$ cat config.mk
export PLATFORM = asap7
export DESIGN_NAME = if_stage
export DESIGN_NICKNAME = d
export VERILOG_FILES = /design/src/rtl/if_stage_pkg.sv /design/src/rtl/fetch_buffer.sv /design/src/rtl/if_stage.sv
export SDC_FILE = /design/constraint.sdc
export NUM_CORES = 1
export LEC_CHECK = 0
export ABC_AREA = 1
export BUFFER_PORTS_ARGS = -buffer_cell BUFx2_ASAP7_75t_R
export CORE_MARGIN = 1
export CORE_UTILIZATION = 55
export CORNER = BC
export CTS_BUF_LIST = BUFx8_ASAP7_75t_R
export DETAILED_ROUTE_END_ITERATION = 7
export GPL_TIMING_DRIVEN = 0
export PLACE_DENSITY = 0.78
export SYNTH_ARGS = -nofsm -noshare
export SYNTH_HDL_FRONTEND = slang
export SYNTH_SLANG_ARGS = --single-unit
$ cat constraint.sdc
# times in ps, capacitances in fF
create_clock -name clk -period 450 [get_ports clk]
set_clock_uncertainty 10 [all_clocks]
set_input_delay 90 -clock clk [delete_from_list [all_inputs] [get_ports clk]]
set_output_delay 90 -clock clk [all_outputs]
set_load 0.5 [all_outputs]
$ cat src/rtl/if_stage_pkg.sv
`default_nettype none
// ---------------------------------------------------------------------------
// if_stage_pkg : shared IF->ID record types and fetch constants
// Rev 1.0
// ---------------------------------------------------------------------------
package if_stage_pkg;

  localparam int XLEN        = 32;
  localparam int INSTR_BYTES = 4;

  typedef struct packed {
    logic [XLEN-1:0] PC;
    logic [XLEN-1:0] instruction;
    logic            valid;
  } if_stage_output_t;

  typedef struct packed {
    logic            flushEn;
    logic [XLEN-1:0] flushPC;
  } flush_req_t;

  typedef struct packed {
    logic stallEn;
    logic start;
  } stall_t;

endpackage
`default_nettype wire

$ cat src/rtl/fetch_buffer.sv
`default_nettype none
// ---------------------------------------------------------------------------
// fetch_buffer : small FIFO with clear and same-cycle push/pop
// Rev 1.0
// ---------------------------------------------------------------------------
module fetch_buffer #(
  parameter  int DEPTH = 2,
  parameter  int DW    = 64,
  localparam int PW    = (DEPTH > 1) ? $clog2(DEPTH) : 1,
  localparam int CW    = $clog2(DEPTH + 1)
) (
  input  logic          clk,
  input  logic          rst,
  input  logic          i_clear,
  input  logic          i_push,
  input  logic [DW-1:0] i_pushData,
  input  logic          i_pop,
  output logic [DW-1:0] o_head,
  output logic [CW-1:0] o_count
);

  logic [DW-1:0] r_mem [DEPTH];
  logic [PW-1:0] r_rdPtr;
  logic [PW-1:0] r_wrPtr;
  logic [CW-1:0] r_count;
  logic          w_doPop;
  logic          w_doPush;

  function automatic logic [PW-1:0] ptr_inc(input logic [PW-1:0] p);
    return (p == PW'(DEPTH - 1)) ? '0 : p + PW'(1);
  endfunction

  // A push into a full FIFO is legal only when the head leaves in the same cycle.
  assign w_doPop  = i_pop && (r_count != '0);
  assign w_doPush = i_push && ((r_count != CW'(DEPTH)) || w_doPop);

  always_ff @(posedge clk) begin
    if (rst || i_clear) begin
      r_rdPtr <= '0;
      r_wrPtr <= '0;
      r_count <= '0;
    end else begin
      if (w_doPush) r_wrPtr <= ptr_inc(r_wrPtr);
      if (w_doPop)  r_rdPtr <= ptr_inc(r_rdPtr);
      r_count <= r_count + CW'(w_doPush) - CW'(w_doPop);
    end
  end

  always_ff @(posedge clk) begin
    if (w_doPush) r_mem[r_wrPtr] <= i_pushData;
  end

  assign o_head  = r_mem[r_rdPtr];
  assign o_count = r_count;

endmodule
`default_nettype wire

$ cat src/rtl/if_stage.sv
`default_nettype none
// ---------------------------------------------------------------------------
// if_stage : PC generation, credit-limited imem fetch, buffered IF->ID record
// Rev 1.0
// ---------------------------------------------------------------------------
module if_stage
  import if_stage_pkg::*;
#(
  parameter int               WIDTH        = XLEN,
  parameter logic [WIDTH-1:0] RESET_VECTOR = '0,
  parameter int               BUF_DEPTH    = 2
) (
  input  logic             clk,
  input  logic             rst,
  input  logic             clkEn,
  input  flush_req_t       flush,
  input  stall_t           stall,
  output if_stage_output_t stageOutput,
  output logic             imemReqValid,
  output logic [WIDTH-1:0] imemReqAddr,
  input  logic             imemReqReady,
  input  logic             imemRespValid,
  input  logic [WIDTH-1:0] imemRespData
);

  localparam int CW = $clog2(BUF_DEPTH + 1);

  logic [WIDTH-1:0]   r_fetchPC;
  logic [CW-1:0]      r_inflight;
  logic [CW-1:0]      r_dropCnt;

  logic               w_fire;
  logic               w_resp;
  logic               w_flush;
  logic               w_keep;
  logic               w_bufPush;
  logic               w_bufPop;
  logic [CW-1:0]      w_bufCount;
  logic [CW-1:0]      w_aqCount;
  logic [2*WIDTH-1:0] w_bufHead;
  logic [WIDTH-1:0]   w_respAddr;
  logic [CW:0]        w_unused;

  // decode owns the bubble on stall.start; fetch only honours stallEn
  assign w_unused = {stall.start, w_aqCount};

  // Credits count every request still owed a response, including ones that will be dropped.
  assign imemReqValid = !rst && !flush.flushEn &&
                        (({1'b0, r_inflight} + {1'b0, w_bufCount}) < (CW+1)'(BUF_DEPTH));
  assign imemReqAddr  = r_fetchPC;

  assign w_fire    = clkEn && imemReqValid && imemReqReady;
  assign w_resp    = clkEn && imemRespValid;
  assign w_flush   = clkEn && flush.flushEn;
  assign w_keep    = w_resp && !flush.flushEn && (r_dropCnt == '0);
  assign w_bufPop  = clkEn && !flush.flushEn && !stall.stallEn && (w_bufCount != '0);
  assign w_bufPush = w_keep && (stall.stallEn || (w_bufCount != '0));

  fetch_buffer #(.DEPTH(BUF_DEPTH), .DW(WIDTH)) u_addrQ (
    .clk        (clk),
    .rst        (rst),
    .i_clear    (w_flush),
    .i_push     (w_fire),
    .i_pushData (r_fetchPC),
    .i_pop      (w_keep),
    .o_head     (w_respAddr),
    .o_count    (w_aqCount)
  );

  fetch_buffer #(.DEPTH(BUF_DEPTH), .DW(2*WIDTH)) u_instrBuf (
    .clk        (clk),
    .rst        (rst),
    .i_clear    (w_flush),
    .i_push     (w_bufPush),
    .i_pushData ({w_respAddr, imemRespData}),
    .i_pop      (w_bufPop),
    .o_head     (w_bufHead),
    .o_count    (w_bufCount)
  );

  always_ff @(posedge clk) begin
    if (rst) begin
      r_fetchPC   <= {RESET_VECTOR[WIDTH-1:2], 2'b00};
      r_inflight  <= '0;
      r_dropCnt   <= '0;
      stageOutput <= '0;
    end else if (clkEn) begin
      if (flush.flushEn) begin
        r_fetchPC         <= {flush.flushPC[WIDTH-1:2], 2'b00};
        r_inflight        <= r_inflight - CW'(w_resp);
        r_dropCnt         <= r_inflight - CW'(w_resp);
        stageOutput.valid <= 1'b0;
      end else begin
        if (w_fire) r_fetchPC <= r_fetchPC + WIDTH'(INSTR_BYTES);
        r_inflight <= r_inflight + CW'(w_fire) - CW'(w_resp);
        if (w_resp && (r_dropCnt != '0)) r_dropCnt <= r_dropCnt - CW'(1);
        if (!stall.stallEn) begin
          if (w_bufCount != '0) begin
            stageOutput <= '{PC: w_bufHead[2*WIDTH-1:WIDTH],
                             instruction: w_bufHead[WIDTH-1:0], valid: 1'b1};
          end else if (w_keep) begin
            stageOutput <= '{PC: w_respAddr, instruction: imemRespData, valid: 1'b1};
          end else begin
            stageOutput.valid <= 1'b0;
          end
        end
      end
    end
  end

endmodule
`default_nettype wire

## Yosys cells after proc, flatten, opt, wreduce, memory -nomap -nowiden

Memory sizes are Yosys's and may differ from the RTL's. A register that Yosys moved wholly into a read port is not among the register bits.
Cells that the tools add are included.

| word-level totals | value |
|---|---|
| flip-flop bits (word level) | 109 |
| RAM bits | 192 |
| input bits | 72 |
| output and inout bits | 98 |
| word-level logic and storage cells | 91 |
| memories | 2 |

Memories:

| memory | depth | width | rd ports | clocked after memory_dff | write ports | RTL line | source |
|---|---|---|---|---|---|---|---|
| u_instrBuf.r_mem | 2 | 64 | 1 | 1 | 1 | fetch_buffer.sv:22 | `logic [DW-1:0] r_mem [DEPTH];` |
| u_addrQ.r_mem | 2 | 32 | 1 | 1 | 1 | fetch_buffer.sv:22 |  |

| operators by class | value |
|---|---|
| $add $sub $neg | 14 |
| $lt $le $gt $ge | 1 |
| equal/unequal tests | 3 |
| mux-type cells | 22 |
| bitwise gates (word level) | 2 |
| reduce and logical (&&, ||, !) cells | 35 |

Operators by type and width:

| kind | count |
|---|---|
| 65-bit two-way mux | 1 |
| 32-bit two-way mux | 2 |
| 64-bit two-way mux | 1 |
| 32-bit by 3-bit adder with 32-bit output (second input constant) | 1 |
| 1-bit logical AND | 17 |
| 1-bit two-way mux | 15 |
| 2-bit nonzero test | 6 |
| 2-bit by 1-bit subtractor with 2-bit output | 4 |
| 2-bit by 1-bit adder with 2-bit output | 3 |
| 2-bit two-way mux | 3 |
| 2-bit != test (second input constant) | 3 |
| 2-bit AND reduction | 3 |
| 1-bit adder (second input constant) | 4 |
| 1-bit logical OR | 4 |
| 4-bit AND reduction | 1 |
| 2-bit by 2-bit adder with 3-bit output | 1 |
| 1-bit zero test | 3 |
| 3-bit by 2-bit less-than comparator with 1-bit output (second input constant) | 1 |
| 2-bit zero test | 1 |
| 1-bit NOT | 2 |
| 2-bit by 1-bit subtractor with 2-bit output (second input constant) | 1 |

## Logic depth before layout (Yosys ltp)

| depth | value |
|---|---|
| depth in word-level cells | 9 |
| gate-level depth with buffers | 10 |
| gate-level depth less buffers | 9 |

## Cells and area by module

A second synthesis with hierarchy kept.

| second synthesis, totals | value |
|---|---|
| cell total of the unflattened synthesis | 1920 |
| area total of the unflattened synthesis | 224.459 µm² |

By module, submodules not included:

| module | instances | cells each | area each (µm²) | sequential area each (µm²) |
|---|---|---|---|---|
| if_stage | 1 | 916 | 97.278 | 28.868 |
| fetch_buffer (u_instrBuf) | 1 | 658 | 83.616 | 38.783 |
| fetch_buffer (u_addrQ) | 1 | 346 | 43.565 | 20.120 |

## Worst setup path before layout

OpenSTA, ideal clock, no wires.

| timing path | value |
|---|---|
| path type | input port to flip-flop |
| start | input rst |
| end | memory u_addrQ.r_mem[1][19] (netlist bit) |
| setup time | 15.1 ps |
| arrival time | 236.4 ps |
| data required time | 424.9 ps |
| slack | 188.5 ps |
| stages on the path | 10 |
| buffers on the path | 2 |
| cell sequence | BUFx6f > INVx3 > NAND2x2 > NOR3x2 > NAND2x2 > AOI21x1 > NAND2x2 > BUFx4f > NAND2x1 > OA21x2 |

| between the ends | value |
|---|---|
| longest elaborated chain between the ends | 8 |

Ends and longest elaborated chain:

| element | RTL line | source |
|---|---|---|
| start: declaration | if_stage.sv:14 | `input logic rst,` |
| 1-bit zero test | if_stage.sv:48 | `assign imemReqValid = !rst && !flush.flushEn &&` |
| 1-bit logical AND (2 in a row) | if_stage.sv:48 |  |
| net imemReqValid | if_stage.sv:19 | `output logic imemReqValid,` |
| 1-bit logical AND (2 in a row) | if_stage.sv:52 | `assign w_fire = clkEn && imemReqValid && imemReqReady;` |
| 1-bit logical AND | fetch_buffer.sv:35 | `assign w_doPush = i_push && ((r_count != CW'(DEPTH)) \|\| w_doPop);` |
| 1-bit two-way mux | fetch_buffer.sv:50 | `if (w_doPush) r_mem[r_wrPtr] <= i_pushData;` |
| 1-bit two-way mux (not written as such) | fetch_buffer.sv:50 |  |
| end: declaration | fetch_buffer.sv:22 |  |

The timed path passes the listed nets, and every way through them passes these cells.

## Worst setup path in the final report

| timing path | value |
|---|---|
| start | register u_instrBuf.r_count[1], in the netlist u_instrBuf.o_count[1] |
| end | output imemReqValid |

| between the ends | value |
|---|---|
| longest elaborated chain between the ends | 3 |

Ends and longest elaborated chain:

| element | RTL line | source |
|---|---|---|
| start: declaration | fetch_buffer.sv:25 | `logic [CW-1:0] r_count;` |
| start signal: assignment | fetch_buffer.sv:45 | `r_count <= r_count + CW'(w_doPush) - CW'(w_doPop);` |
| 2-bit by 2-bit adder with 3-bit output | if_stage.sv:49 | `(({1'b0, r_inflight} + {1'b0, w_bufCount}) < (CW+1)'(BUF_DEPTH));` |
| 3-bit by 2-bit less-than comparator with 1-bit output | if_stage.sv:49 |  |
| 1-bit logical AND | if_stage.sv:48 |  |
| end: declaration | if_stage.sv:19 |  |

No other way between the ends.

==> results.md <==
Timing:
- The worst pin sits at a relative slew slack of 78.6%.
- Setup repair after global routing left no endpoint under its margin.
- The aggregate negative setup slack is 0 ps.
- The final count of hold timing violations was 0.
- At the pin with the least slew margin, the transition time is roughly 70 ps.
- After layout, the worst path uses between 60% and 70% of the clock period.
- The max-slew violation total from the final report is 0.
- The achievable clock frequency is between 3000 and 4000 MHz.
- Setup slack closes at approximately 180 ps.
- The worst path needs about 270 ps of the cycle, external delays included.
- Setup violations remaining at the end of the flow were counted as 0.

Floorplan:
- The core area is around 390 µm².
- The die covers 478 µm².
- After floorplanning, the core was divided into 73 placement rows.
- The vertical die dimension is 21.9 µm.
- The number of top-level pins is between 150 and 200.
- The initial utilization of the core area, before any placement, comes to between 50% and 60%.
- The width of the die is 21.9 µm.

Min path:
- The tightest min-delay check is of the flip-flop to flip-flop type.

Yosys:
- Summed over all instances, the cell type with the most area after synthesis is DFFHQNx1_ASAP7_75t_R.
- The share of the synthesized area in the top cell type is between 30% and 40%.
- Sequential cells were found to cover between 30% and 40% of the synthesized design area.
- The synthesis warning total is 1.
- The count of cell types in the netlist is 32.
- Ranked by total cell area, the synthesized netlist is headed by DFFHQNx1_ASAP7_75t_R 39%, AO21x1_ASAP7_75t_R 10%, NAND2x1_ASAP7_75t_R 7.9%, AOI21x1_ASAP7_75t_R 7.2%, NOR2x1_ASAP7_75t_R 6.3%.
- Each instance of the synthesized netlist takes up on average 0.126 µm².
- The summed instance area of the synthesized netlist is about 220 µm².
- The post-synthesis sequential element count is 291.
- The cell count after synthesis came out at 1716.

Clocking:
- The TritonCTS clock tree is built.
- The number of buffers between clock root and the deepest sink is 3.
- Hold repair after CTS inserted 0 buffers.
- The clock-pin transition on the worst setup and hold timing paths is 12 ps.
- The clock network latency to the later pin of the worst-skew pair is approximately 63 ps.
- The H-tree was split into 2 levels.
- The clock sink count is slightly below 300.
- In this run the post-CTS setup repair buffer count came out at 0.
- The clock tree root driver cell is BUFx8_ASAP7_75t_R.
- The number of buffers created by CTS is 35.
- After clock tree synthesis, the repair step resized 0 gates.

Drt:
- Dividing the detail-routed wire length by the instance count gives 2.24 µm.
- In the detailed route, the total length drawn on M4 is 460 µm.
- The remaining routing DRC violations is 0.
- The via count is around 15k.
- Before antenna repair, the detailed router went through 4 iterations.
- Wires add up to between 4 and 5 mm.
- The per-cell via count in the routed design is between 7 and 8.
- The total routed wire length on the M2 layer is ~1.8 mm.
- Once detail routing completed, the nets flagged for antenna violations numbered 0.
- The routed wire length on M3 is 2.28 mm.
- The initial DRC count is ~250.

Power:
- Per report_power, the combinational group accounts for 18.4% of the total.
- Dividing total power by cell area gives a power density of approximately 10000 nW/µm².
- The clock network accounts for 31.6% of the total power.
- The sequential fraction of design power is about half.
- The design draws between 2 and 3 mW.
- The worst voltage drop across the vdd grid is 0.00295 V.
- The internal cell power is 1.86 mW.
- The share of total power consumed by net switching is 26.1%.
- The analysis attributes to net switching a power of 0.660 mW.
- In this run the static leakage power is 157 nW.

Critical path:
- In this design, the stage delay of the slowest critical-path cell is 49 ps.
- The cell with the biggest individual delay on the critical path is DFFHQNx1_ASAP7_75t_R.
- The critical path goes through NAND2x1 -> NOR3x2 -> BUFx2.
- The required time of the critical path is about 350 ps.
- Data arrives at the worst endpoint at roughly 170 ps.
- In this run the worst path has a maximum fanout of 4.
- Together, buffers and inverters on the worst path number 1.
- The worst setup path is launched from a flip-flop.
- The worst setup path category is flip-flop to primary output.
- The cell family with the largest share of critical-path delay is flip-flops.
- The worst setup path is captured at a primary output.

Finish:
- The total non-filler cell area in the finished layout is between 200 and 250 µm².
- The share of layout cells above drive strength 1 is 30.0%.
- The non-filler instance count after layout is about 2.1k.
- The repair_antennas step left the layout with diodes totalling 0.
- The number of nets at the end of the flow is 1989.
- The growth of design area from synthesis to finish is 11.3%.

Status:
- The run finished with clean final reports.

Global route:
- Global routing used a little under a quarter of the available M3 tracks.
- The total overflow reported by the global router is 0.
- The first global-routing pass estimated between 7 and 8 mm of wire.
- The global-route M4 utilization is 3.26%.
- The combined global-route utilization of all metal layers is a little under an eighth.
- Entering global routing, the biggest net connects 14 pins.
- The number of global-route vias before repair is between 10k and 15k.
- In the global route stage, M2 resource usage came out at between 20 and 30%.
- After global routing, the most crowded layer is M2.

Run:
- The count of max-cap constraint violations is 0.

Placement:
- In this run, placement finished with an instance count of 2026.
- Routability-driven placement finished with a final weighted congestion of approximately 0.59.
- Before CTS, the worst setup slack after placement is 129 ps.
- The HPWL after detailed placement is ~3.6 mm.
- The count of input and output buffers is around 160.
- The post-place instance area is approximately 230 µm².
-- power groups by stage --
stage               sequential (mW)  combinational [mW]  clock [mW]
global placement               1.29               0.457           0
global route                   1.27               0.484       0.834
CTS                            1.26               0.464       0.802
detailed placement             1.29               0.463           0
floorplan                      1.28               0.394           0
finish                         1.26               0.464       0.799
-- cell families after synthesis --
kind of cell           after synthesis  synth area share (%)
buffers and inverters              283                  7.93
other                                1                0.0202
flip-flops                         291                  39.1
XOR/XNOR                             6                 0.444
AO/OA/AOI/OAI                      604                  28.6
AND/OR/NAND/NOR                    531                  23.9
-- per-layer routing --
layer | vias up | part of all wire [%]
M7 | - | 0
M4 | 138 | 9.8
M5 | 0 | 2.7
M3 | 806 | 49
M2 | 8147 | 39
M1 | 6004 | -
M6 | 0 | 0
-- worst reg2reg max path: stages, from the launching register on --
cell and delay, ps:
DFFHQNx1_ASAP7_75t_R 49, NAND2x2_ASAP7_75t_R 28, AO21x1_ASAP7_75t_R 31, AND2x2_ASAP7_75t_R 20
BUFx2_ASAP7_75t_R 23, INVx2_ASAP7_75t_R 21, BUFx2_ASAP7_75t_R 30, AO21x1_ASAP7_75t_R 22
AOI21x1_ASAP7_75t_R 10
-- cell usage in the layout, fill, tap and decap left out, types with 42 or more instances in the layout --
cell type / netlist / final
OA21x2_ASAP7_75t_R: 98 / 98
INVx1_ASAP7_75t_R: 152 / 164
AND2x2_ASAP7_75t_R: 94 / 94
BUFx8_ASAP7_75t_R: 0 / 42
AO21x1_ASAP7_75t_R: 247 / 247
DFFHQNx1_ASAP7_75t_R: 291 / 291
OAI21x1_ASAP7_75t_R: 89 / 89
AOI21x1_ASAP7_75t_R: 134 / 134
BUFx2_ASAP7_75t_R: 95 / 256
NAND2x1_ASAP7_75t_R: 196 / 196
NOR2x1_ASAP7_75t_R: 156 / 156
NOR3x1_ASAP7_75t_R: 63 / 63
-- worst paths after layout --
kind,startpoint,to,slack (ps),depth (start not counted)
worst max register to register,u_instrBuf.o_count[1]$_SDFF_PP0_,stageOutput[25]$_SDFFE_PP0P_,194,8
worst min-delay path,u_instrBuf.r_mem[1][9]$_DFFE_PP_,u_instrBuf.r_mem[1][9]$_DFFE_PP_,25,1
worst max-delay path,u_instrBuf.o_count[1]$_SDFF_PP0_,imemReqValid,177,3
worst min register to register,u_instrBuf.r_mem[1][9]$_DFFE_PP_,u_instrBuf.r_mem[1][9]$_DFFE_PP_,25,1
-- flip-flops by register name, summed over array words and instances (netlist names), named ones only --
register,cells
u_instrBuf.r_mem,124
stageOutput,63
u_addrQ.r_mem,60
imemReqAddr,30
r_dropCnt,2
r_inflight,2
u_addrQ.o_count,2
u_instrBuf.o_count,2
u_addrQ.r_rdPtr,1
u_addrQ.r_wrPtr,1
u_instrBuf.r_rdPtr,1
u_instrBuf.r_wrPtr,1
-- per-stage QoR --
step	hold slack, ps	utilization, %
floorplan	24.0	-
global placement	24.6	59.7
detailed placement	24.9	59.7
CTS	25.2	61.8
global route	25.8	61.8
finish	25.0	61.8
-- final cells by class --
| type | instances | area, µm² |
|---|---|---|
| fillers | 2110 | 149 |
| multi-input cells | 1141 | 115 |
| flip-flops and latches | 291 | 84.9 |
| repair buffers | 161 | 11.7 |
| plain buffers | 127 | 10.3 |
| clock buffers | 42 | 7.35 |
| inverters | 156 | 6.90 |
| well taps | 146 | 4.26 |
| clock inverters | 21 | 1.14 |
| tie cells | 4 | 0.175 |
-- Yosys cell counts, drive strengths merged --
master,number
AND2,94
AND3,6
AND4,2
AO21,247
AO22,1
AO32,1
AOI21,134
AOI211,1
BUF,127
DFFHQN,291
INV,156
NAND2,202
NAND3,3
NOR2,157
NOR3,64
OA21,98
OA211,32
OAI21,89
OAI22,1
OR2,2
OR3,1
TIELO,1
XOR2,6
(Power assumes the default switching activity.)
